File: src/rtl/counter_control.sv
// counter_control: sequencer for a 16-bit up/down counter register C held in an external datapath.
// Latency: state advances on every rising clk; op/c_ld/c_clr follow the current z/m/pause/abort inputs combinationally.
// Backpressure: pause stalls counting in place; abort returns to IDLE. Build option COUNTER_AUTO_RELOAD_EN makes DONE ping-pong the direction.
module counter_control (
  input  logic        clk,
  input  logic        reset,
  input  logic        start,
  input  logic        dir,
  input  logic        pause,
  input  logic        abort,
  input  logic        z,
  input  logic        m,
  output logic        op,
  output logic        c_ld,
  output logic        c_clr,
  output logic        busy,
  output logic        done,
  output logic [15:0] steps,
  output logic [2:0]  state
);

  typedef enum logic [2:0] {
    S_IDLE = 3'd0,
    S_CLR  = 3'd1,
    S_UP   = 3'd2,
    S_DOWN = 3'd3,
    S_DONE = 3'd4
  } state_t;

  state_t      state_q;
  logic        dir_q;
  logic [15:0] steps_q;

  // Datapath strobes. z/m reflect the registered C, so C stops exactly at
  // its limit without wrapping. Reset and abort mask the strobes so C keeps
  // its last loaded value.
  always_comb begin
    op    = dir_q;
    c_ld  = 1'b0;
    c_clr = 1'b0;
    case (state_q)
      S_CLR: begin
        c_clr = reset & ~abort;
      end
      S_UP: begin
        op   = 1'b0;
        c_ld = reset & ~abort & ~m & ~pause;
      end
      S_DOWN: begin
        op   = 1'b1;
        c_ld = reset & ~abort & ~z & ~pause;
      end
      default: begin
        op    = dir_q;
        c_ld  = 1'b0;
        c_clr = 1'b0;
      end
    endcase
  end

  // Run sequencing, direction capture and saturating load counter.
  always_ff @(posedge clk) begin
    if (!reset) begin
      state_q <= S_IDLE;
      dir_q   <= 1'b0;
      steps_q <= 16'h0000;
    end else begin
      if (c_ld && (steps_q != 16'hFFFF)) begin
        steps_q <= steps_q + 16'd1;
      end
      case (state_q)
        S_IDLE: begin
          if (start) begin
            dir_q   <= dir;
            steps_q <= 16'h0000;
            state_q <= dir ? S_DOWN : S_CLR;
          end
        end
        S_CLR: begin
          state_q <= abort ? S_IDLE : S_UP;
        end
        S_UP: begin
          if (abort) begin
            state_q <= S_IDLE;
          end else if (m) begin
            state_q <= S_DONE;
          end
        end
        S_DOWN: begin
          if (abort) begin
            state_q <= S_IDLE;
          end else if (z) begin
            state_q <= S_DONE;
          end
        end
        S_DONE: begin
          if (abort) begin
            state_q <= S_IDLE;
          end else begin
`ifdef COUNTER_AUTO_RELOAD_EN
            // Ping-pong: an up run is followed by a down run and vice versa.
            dir_q   <= ~dir_q;
            steps_q <= 16'h0000;
            state_q <= dir_q ? S_CLR : S_DOWN;
`else
            state_q <= S_IDLE;
`endif
          end
        end
        default: begin
          state_q <= S_IDLE;
        end
      endcase
    end
  end

  assign busy  = (state_q != S_IDLE);
  assign done  = (state_q == S_DONE);
  assign steps = steps_q;
  assign state = state_q;

endmodule

File: config.mk
export PLATFORM = ihp-sg13g2
export DESIGN_NAME = counter_control
export DESIGN_NICKNAME = d
export VERILOG_FILES = /design/src/rtl/counter_control.sv
export SDC_FILE = /design/constraint.sdc
export NUM_CORES = 1
export LEC_CHECK = 0
export ABC_AREA = 1
export BUFFER_PORTS_ARGS = -buffer_cell sg13g2_buf_2
export CAP_MARGIN = 20
export CORE_AREA = 30 30 93 96
export CTS_BUF_LIST = sg13g2_buf_8
export CTS_CLUSTER_SIZE = 5
export DETAILED_ROUTE_END_ITERATION = 16
export DIE_AREA = 0 0 123 126
export GPL_TIMING_DRIVEN = 0
export PLACE_DENSITY = 0.83
export SLEW_MARGIN = 20
export SYNTH_ARGS = -nofsm -noshare
export SYNTH_HDL_FRONTEND = slang
export SYNTH_SLANG_ARGS = --single-unit
export TNS_END_PERCENT = 20
File: constraint.sdc
create_clock -name clk -period 1.6 [get_ports clk]
set_input_delay 0.08 -clock clk [delete_from_list [all_inputs] [get_ports clk]]
set_output_delay 0.08 -clock clk [all_outputs]
set_load 0.005 [all_outputs]
==> results.sh, run 1 <==
export IMPL_io_pins=32
export IMPL_critPathKind="flip-flop to flip-flop"
export IMPL_cts_buffer_depth=2
export IMPL_start_util=0.466
export IMPL_gp_congestion=0.507
export IMPL_grt_pass1_wl_um=6040
export IMPL_vias_per_cell=5.35
export IMPL_crit_buf_inv=1
export IMPL_relSlewSlack=0.938
export IMPL_maxSlewViolCount=0
export IMPL_leakage_nw=107
export IMPL_die_y_um=126
export IMPL_power_total_mw=1.23
export IMPL_cts_root_buf="buf_8"
export IMPL_multiInputGateArea_um2=764
export IMPL_end_kind="flip-flop"
export IMPL_synth_top_area_cell="dfrbpq_1"
export IMPL_r2r_slack_ns=0.09
export IMPL_ir_drop_v=0.00915
export IMPL_period_minus_slack_ns=1.51
export IMPL_final_common_cell="buf_2"
export IMPL_seqCellArea_um2=982
export IMPL_ys_seq_elements=20
export IMPL_cap_violations=0
export IMPL_grt_total_usage=0.0359
export IMPL_clock_sinks=20
export IMPL_cts_hold_buf=0
export IMPL_wl_per_cell_um=21.1
export IMPL_fin_skew_ns=0.00200
export IMPL_tap_cells=0
export IMPL_period_share=0.942
export IMPL_worst_pin_slew_ns=0.155
export IMPL_netlist_instances=128
export IMPL_status="complete, no violations"
export IMPL_crit_arrival_ns=1.53
export IMPL_synth_area_top_cells="dfrbpq_1 52%, nor2_1 10%, nor3_1 7.8%"
export IMPL_hold_viol=0
export IMPL_antenna_left=0
export IMPL_cpPeakStageDelay_ns=0.21
export IMPL_die_w_um=123
export IMPL_mostFrequentLayoutCells="33 x buf_2, 25 x nor2_1, 20 x tiehi"
export IMPL_dieArea_mm2=0.0155
export IMPL_powerDensity_mw_per_mm2=501
export IMPL_syn_area_per_cell_um2=14.6
export IMPL_areaGrowthSynthToFinish_pct=31.3
export IMPL_grt_max_degree=9
export IMPL_path_max_fanout=4
export IMPL_rsz0062_at_grt="yes"
export IMPL_clk_latency_ns=0.14
export IMPL_dp_hpwl_um=3170
export IMPL_core_area_mm2=0.00401
export IMPL_ys_warnings_count=1
export IMPL_htree_levels=2
export IMPL_max_freq_mhz=663
export IMPL_min_path_type="primary input to flip-flop"
export IMPL_critical_path_top_delay_family="simple AND/OR/NAND/NOR gates"
export IMPL_fanout_violations=0
export IMPL_drt_iter0_drc=48
export IMPL_numCtsBuffers=5
export IMPL_cp_slowest_cell="dfrbpq_1"
export IMPL_gr_total_overflow=0
export IMPL_drt_first_pass_iters=4
export IMPL_cpMostUsedCell="nand3_1"
export IMPL_final_nets=198
export IMPL_cts_tree="done"
export IMPL_fillerInstances=231
export IMPL_routed_wl_um=3970
export IMPL_diodes=0
export IMPL_crit_chain="inv_4 -> nand3_1 -> nand2_1 -> nand3_1 -> nor3_2 -> nand4_1 -> nor3_2 -> nand3_1 -> nand2b_2 -> nor2b_2"
export IMPL_ys_seq_area_frac=0.525
export IMPL_cts_clk_slew_worst_paths_ns=0.03
export IMPL_row_count=17
export IMPL_setup_violations=0
export IMPL_num_vias=1006
export IMPL_drive_gt1_frac=0.261
export IMPL_grt_pass1_vias=936
export IMPL_synth_cell_type_count=20
export IMPL_start_kind="flip-flop"
export IMPL_antenna_found_initial=0
export IMPL_drc=0
export IMPL_utilization=0.611
export IMPL_portBuffers=31
export IMPL_synth_top_area_frac=0.525
export IMPL_syn_area_mm2=0.00187
export IMPL_crit_required_ns=1.62
## state kept, by name, summed over array words and instances, names as in the netlist
register  flops
steps        16
state         3
dir_q         1
## report_power, final
| part | switching [mW] | total, mW | internal, mW |
|---|---|---|---|
| clock | 0.124 | 0.354 | 0.230 |
| combinational | 0.0932 | 0.151 | 0.0574 |
| sequential | 0.0161 | 0.724 | 0.707 |
## layer usage
| metal | global-route usage | up-vias | wire length [µm] |
|---|---|---|---|
| Metal5 | 0 | - | 8 |
| Metal2 | 0.102 | 440 | 2410 |
| Metal3 | 0.0482 | 33 | 1420 |
| Metal4 | 0 | 2 | 128 |
| Metal1 | - | 531 | - |
## path summary, 6_finish.rpt
| kind | start | end | cells after the start |
|---|---|---|---|
| max | state[2] | steps[14] | 10 |
| min | dir | dir_q | 3 |
| max reg2reg | state[2] | steps[14] | 10 |
| min reg2reg | dir_q | dir_q | 2 |
## final cells by class
class,count,share of cell area
plain buffers,1,0.00296
multi-input cells,87,0.312
inverters,19,0.0466
flip-flops and latches,20,0.400
tie cells,20,0.0592
clock buffers,5,0.0481
repair buffers,36,0.131
## synthesized netlist by cell type
| library cell | number |
|---|---|
| a21o_1 | 1 |
| a21oi_1 | 4 |
| and3_1 | 1 |
| buf_1 | 1 |
| dfrbpq_1 | 20 |
| inv_1 | 16 |
| inv_2 | 2 |
| inv_4 | 1 |
| nand2_1 | 13 |
| nand2b_1 | 2 |
| nand2b_2 | 1 |
| nand3_1 | 7 |
| nand4_1 | 4 |
| nor2_1 | 26 |
| nor2b_1 | 4 |
| nor2b_2 | 2 |
| nor3_1 | 16 |
| nor3_2 | 2 |
| o21ai_1 | 4 |
| tiehi | 1 |
## per-stage QoR
step           std cells  area [µm²]  hold WS, ns  setup slack [ns]  TNS [ns]
4_1_cts              184        2410        0.118            0.0188         0
3_3_place_gp         178        2290        0.267            0.0498         0
2_1_floorplan        147        2000        0.183             0.261         0
6_report             188        2450        0.124            0.0924         0
3_5_place_dp         179        2290        0.271            0.0179         0
5_1_grt              188        2450        0.127           -0.0571    -0.160
## kinds of logic (layout without fill, tap and decap cells)
kind of cell / Yosys count / count (layout) / synth area share
compound gates: 9 / 9 / 0.0457
buf+inv: 20 / 61 / 0.0641
flops: 20 / 20 / 0.525
other cells: 1 / 20 / 0.00389
simple gates: 78 / 78 / 0.362
## worst reg2reg max path: stages (launching register included)
cell and delay (ns):
dfrbpq_1 0.21, inv_4 0.04, nand3_1 0.14, nand2_1 0.07, nand3_1 0.16, nor3_2 0.14
nand4_1 0.18, nor3_2 0.16, nand3_1 0.14, nand2b_2 0.05, nor2b_2 0.09
## repair_timing
item,4_1_cts,5_1_grt
pin swaps,0,4
setup buffers,0,4
gates resized for setup,1,3
endpoints found under the setup margin,5,10
No activity file was read; power rests on OpenSTA's default activity.
==> run 2, diff against run 1 <==
- BUFFER_PORTS_ARGS: -buffer_cell sg13g2_buf_2 -> unset
- DONT_BUFFER_PORTS: unset -> 1
- PLACE_DENSITY: 0.83 -> 0.73
- SLEW_MARGIN: 20 -> unset
==> results.sh, run 2 (same netlist as run 1, synthesis figures left out) <==
export IMPL_row_count=17
export IMPL_core_area_mm2=0.00401
export IMPL_gr_total_overflow=0
export IMPL_largest_reg_flops=16
export IMPL_status="complete, no violations"
export IMPL_hold_start="dir"
export IMPL_maxSlewViolCount=0
export IMPL_cts_tree="done"
export IMPL_ff2ff_path_depth=12
export IMPL_die_w_um=123
export IMPL_cpMostUsedCell="nand3_1"
export IMPL_timing_rr_start="state[2]"
export IMPL_routed_wl_um=3980
export IMPL_powerDensity_mw_per_mm2=542
export IMPL_fanout_violations=0
export IMPL_rsz0062_at_grt="yes"
export IMPL_max_freq_mhz=658
export IMPL_r2r_slack_ns=0.08
export IMPL_clock_sinks=20
export IMPL_diodes=0
export IMPL_setup_slack_ns=0.0812
export IMPL_cts_root_buf="buf_8"
export IMPL_wl_metal2_um=2430
export IMPL_grt_pass1_wl_um=5800
export IMPL_route_metal4_wl_um=83
export IMPL_cpPeakStageDelay_ns=0.21
export IMPL_drt_iter0_drc=26
export IMPL_final_common_cell="nor2_1"
export IMPL_crit_required_ns=1.61
export IMPL_tap_cells=0
export IMPL_antenna_left=0
export IMPL_start_kind="flip-flop"
export IMPL_crit_arrival_ns=1.53
export IMPL_mostFrequentLayoutCells="25 x nor2_1, 20 x tiehi, 17 x dfrbpq_1"
export IMPL_leakage_nw=120
export IMPL_num_vias=905
export IMPL_io_pins=32
export IMPL_end_kind="flip-flop"
export IMPL_cts_buffer_depth=2
export IMPL_portBuffers=0
export IMPL_hold_viol=0
export IMPL_critical_path_top_delay_family="simple AND/OR/NAND/NOR gates"
export IMPL_path_max_fanout=4
export IMPL_crit_buf_inv=3
export IMPL_antenna_found_initial=0
export IMPL_grt_max_degree=9
export IMPL_drc=0
export IMPL_cts_clk_slew_worst_paths_ns=0.03
export IMPL_r2r_end="steps[11]"
export IMPL_min_path_type="primary input to flip-flop"
export IMPL_worst_pin_slew_ns=0.167
export IMPL_setup_violations=0
export IMPL_gp_congestion=0.499
export IMPL_period_minus_slack_ns=1.52
export IMPL_min_to="dir_q"
export IMPL_fin_skew_ns=0.00208
export IMPL_hold_depth=2
export IMPL_cp_slowest_cell="dfrbpq_2"
export IMPL_numCtsBuffers=5
export IMPL_drt_first_pass_iters=4
export IMPL_die_y_um=126
export IMPL_finalNonFillerCells=164
export IMPL_wl_per_cell_um=24.3
export IMPL_place_ws_ns=-0.103
export IMPL_start_util=0.466
export IMPL_htree_levels=2
export IMPL_areaGrowthSynthToFinish_pct=19.1
export IMPL_vias_per_cell=5.52
export IMPL_ir_drop_v=0.00467
export IMPL_relSlewSlack=0.933
export IMPL_clk_latency_ns=0.14
export IMPL_dieArea_mm2=0.0155
export IMPL_dp_hpwl_um=3180
export IMPL_post_place_cells=148
export IMPL_critPathKind="flip-flop to flip-flop"
export IMPL_crit_chain="inv_4 -> nand3_1 -> nor2b_2 -> nand3_1 -> nor3_2 -> nand4_1 -> buf_1 -> inv_1 -> nand2_1 -> nor2b_1 -> nor2_1 -> nor3_1"
export IMPL_drive_gt1_frac=0.122
export IMPL_cap_violations=0
export IMPL_grt_pass1_vias=836
export IMPL_cts_hold_buf=0
export IMPL_final_nets=174
export IMPL_grt_total_usage=0.0348
export IMPL_fillerInstances=227
export IMPL_period_share=0.949
export IMPL_wl_metal3_um=1460
[run 2: report_power, final]
| group | internal [mW] | total, mW | switching [mW] |
|---|---|---|---|
| clock | 0.230 | 0.354 | 0.124 |
| combinational | 0.0375 | 0.124 | 0.0869 |
| sequential | 0.709 | 0.729 | 0.0195 |
[run 2: worst max path at each step]
stage | cells after the start | slack [ns] | endpoint | from
floorplan | 9 | 0.26 | steps[14] | state[0]
global placement | 9 | 0.02 | steps[14] | state[0]
finish | 12 | 0.08 | steps[11] | state[2]
detailed placement | 10 | -0.10 | steps[11] | state[2]
CTS | 9 | -0.04 | steps[14] | state[0]
global route | 12 | -0.06 | steps[11] | state[2]
[run 2: through the flow]
step / hold slack, ns / TNS, ns / util / instance area [µm²] / total power, mW
global route: 0.0569 / -0.204 / 0.555 / 2220 / 1.26
floorplan: 0.183 / 0 / - / 2000 / 0.809
finish: 0.0588 / 0 / 0.555 / 2220 / 1.21
CTS: 0.0556 / -0.0447 / 0.533 / 2140 / 1.21
detailed placement: 0.203 / -0.721 / 0.502 / 2010 / 0.847
global placement: 0.199 / 0 / 0.500 / 2000 / 0.839
[run 2: area by class of cell]
class	count	area, µm²	share of cell area
inverters	19	116	0.0522
tie cells	20	145	0.0653
multi-input cells	87	764	0.343
plain buffers	1	7.26	0.00326
flip-flops and latches	20	985	0.443
repair buffers	12	88.9	0.0400
clock buffers	5	118	0.0530
[run 2: layer usage]
| metal | track usage | vias up | part of all wire |
|---|---|---|---|
| Metal5 | 0 | - | 0 |
| Metal4 | 0 | 0 | 0.021 |
| Metal3 | 0.0493 | 22 | 0.37 |
| Metal2 | 0.0959 | 401 | 0.61 |
| Metal1 | - | 482 | - |
[run 2: repair_timing]
action,4_1_cts,5_1_grt
gates cloned,0,0
gates resized for setup,2,5
setup buffers,0,11
pin swaps,0,8
setup endpoints to repair,9,12
==> run 3, diff against run 2 <==
- CORE_AREA: 30 30 93 96 -> unset
- CORE_MARGIN: unset -> 30
- CORE_UTILIZATION: unset -> 30
- DIE_AREA: 0 0 123 126 -> unset
- PLACE_DENSITY: 0.73 -> 0.53
- clock period: 1.6 -> 1.95 ns (I/O delays scaled with it)
==> results.sh, run 3 (same netlist as run 1, synthesis figures left out) <==
export IMPL_cp_slowest_cell="dfrbpq_1"
export IMPL_multiInputGateArea_um2=760
export IMPL_wl_per_cell_um=24.6
export IMPL_die_y_um=139
export IMPL_postCtsSetupRepairBufs=0
export IMPL_maxSlewViolCount=0
export IMPL_grt_total_usage=0.0286
export IMPL_portBuffers=0
export IMPL_cpMostUsedCell="nor2_1"
export IMPL_max_freq_mhz=594
export IMPL_wl_metal3_um=1660
export IMPL_end_kind="flip-flop"
export IMPL_grt_max_degree=9
export IMPL_cts_clk_slew_worst_paths_ns=0.03
export IMPL_die_w_um=139
export IMPL_drive_gt1_frac=0.0850
export IMPL_route_metal4_wl_um=66
export IMPL_final_nets=163
export IMPL_start_util=0.316
export IMPL_critPathKind="flip-flop to flip-flop"
export IMPL_powerDensity_mw_per_mm2=460
export IMPL_tns_ns=0
export IMPL_antenna_found_initial=0
export IMPL_cts_tree="done"
export IMPL_min_path_type="primary input to flip-flop"
export IMPL_diodes=0
export IMPL_fanout_violations=0
export IMPL_grt_pass1_wl_um=5710
export IMPL_drt_first_pass_iters=4
export IMPL_dp_hpwl_um=3130
export IMPL_gp_congestion=0.487
export IMPL_path_max_fanout=8
export IMPL_antenna_left=0
export IMPL_grt_pass1_vias=832
export IMPL_cts_root_buf="buf_8"
export IMPL_tap_cells=0
export IMPL_status="complete, no violations"
export IMPL_clk_latency_ns=0.14
export IMPL_areaGrowthSynthToFinish_pct=14.1
export IMPL_io_pins=32
export IMPL_fin_skew_ns=0.00158
export IMPL_cts_buffer_depth=2
export IMPL_cts_hold_buf=0
export IMPL_crit_chain="inv_1 -> nor2_1 -> nand2_1 -> o21ai_1 -> a21o_1 -> nor2_1 -> nor2_1 -> inv_1 -> buf_1 -> buf_1 -> nor3_1"
export IMPL_cts_resized=0
export IMPL_num_vias=821
export IMPL_cap_violations=0
export IMPL_mostFrequentLayoutCells="26 x nor2_1, 20 x dfrbpq_1, 20 x tiehi"
export IMPL_row_count=20
export IMPL_dieArea_mm2=0.0193
export IMPL_hold_viol=0
export IMPL_ir_drop_v=0.00238
export IMPL_final_common_cell="nor2_1"
export IMPL_rsz0062_at_grt="no"
export IMPL_setup_violations=0
export IMPL_drc=0
export IMPL_htree_levels=2
export IMPL_routed_wl_um=3760
export IMPL_core_area_mm2=0.00591
export IMPL_gr_total_overflow=0
export IMPL_seqCellArea_um2=980
export IMPL_crit_arrival_ns=1.68
export IMPL_period_minus_slack_ns=1.68
export IMPL_numCtsBuffers=5
export IMPL_worst_pin_slew_ns=0.194
export IMPL_wl_metal2_um=2040
export IMPL_clock_sinks=20
export IMPL_crit_required_ns=1.95
export IMPL_relSlewSlack=0.923
export IMPL_drt_iter0_drc=18
export IMPL_largest_reg_flops=16
export IMPL_start_kind="flip-flop"
export IMPL_fillerInstances=389
export IMPL_period_share=0.863
export IMPL_vias_per_cell=5.37
export IMPL_leakage_nw=242
export IMPL_cpPeakStageDelay_ns=0.25
export IMPL_holdWs_ns=0.0778
[run 3: cell count changes in the layout (fill, tap and decap cells not counted), sizes merged]
| cell | previous run | this run |
|---|---|---|
| buf | 18 | 7 |
[run 3: critical path, delay by kind of cell, from the launching register on]
kind | cells | cell delay [ns]
buf+inv | 4 | 0.52
compound gates | 2 | 0.23
flops | 1 | 0.25
simple gates | 5 | 0.56
[run 3: layer usage]
| layer | GRT usage | up-vias | part of all wire |
|---|---|---|---|
| Metal4 | 0 | 0 | 0.018 |
| Metal5 | 0 | - | 0 |
| Metal1 | - | 463 | - |
| Metal3 | 0.0455 | 9 | 0.44 |
| Metal2 | 0.0716 | 349 | 0.54 |
[run 3: power breakdown]
| group | internal, mW | switching, mW |
|---|---|---|
| Clock | 0.189 | 0.102 |
| Combinational | 0.0266 | 0.0675 |
| Sequential | 0.579 | 0.0160 |
[run 3: path summary, 6_finish.rpt]
| kind | cells after the start | endpoint | startpoint | slack [ns] |
|---|---|---|---|---|
| worst min register to register | 2 | dir_q | dir_q | 0.30 |
| worst max-delay path | 11 | steps[6] | state[1] | 0.27 |
| worst max register to register | 11 | steps[6] | state[1] | 0.27 |
| worst min-delay path | 2 | state[0] | reset | 0.08 |
[run 3: cell type report]
cell class	count	area share
Tie cell	20	0.0681
Multi-Input combinational cell	87	0.357
Inverter	19	0.0528
Buffer	1	0.00341
Clock buffer	5	0.0554
Timing Repair Buffer	1	0.00341
Sequential cell	20	0.460
[run 3: through the flow]
| step | worst slack (ns) | std cells | total power, mW | utilization | area (µm²) |
|---|---|---|---|---|---|
| after detailed placement | 0.239 | 148 | 0.696 | 0.340 | 2010 |
| final | 0.266 | 153 | 0.980 | 0.360 | 2130 |
| after CTS | 0.223 | 153 | 0.995 | 0.360 | 2130 |
| after global routing | 0.0438 | 153 | 1.03 | 0.360 | 2130 |
| after floorplan | 0.611 | 147 | 0.664 | - | 2000 |
| after global placement | 0.328 | 147 | 0.692 | 0.339 | 2000 |
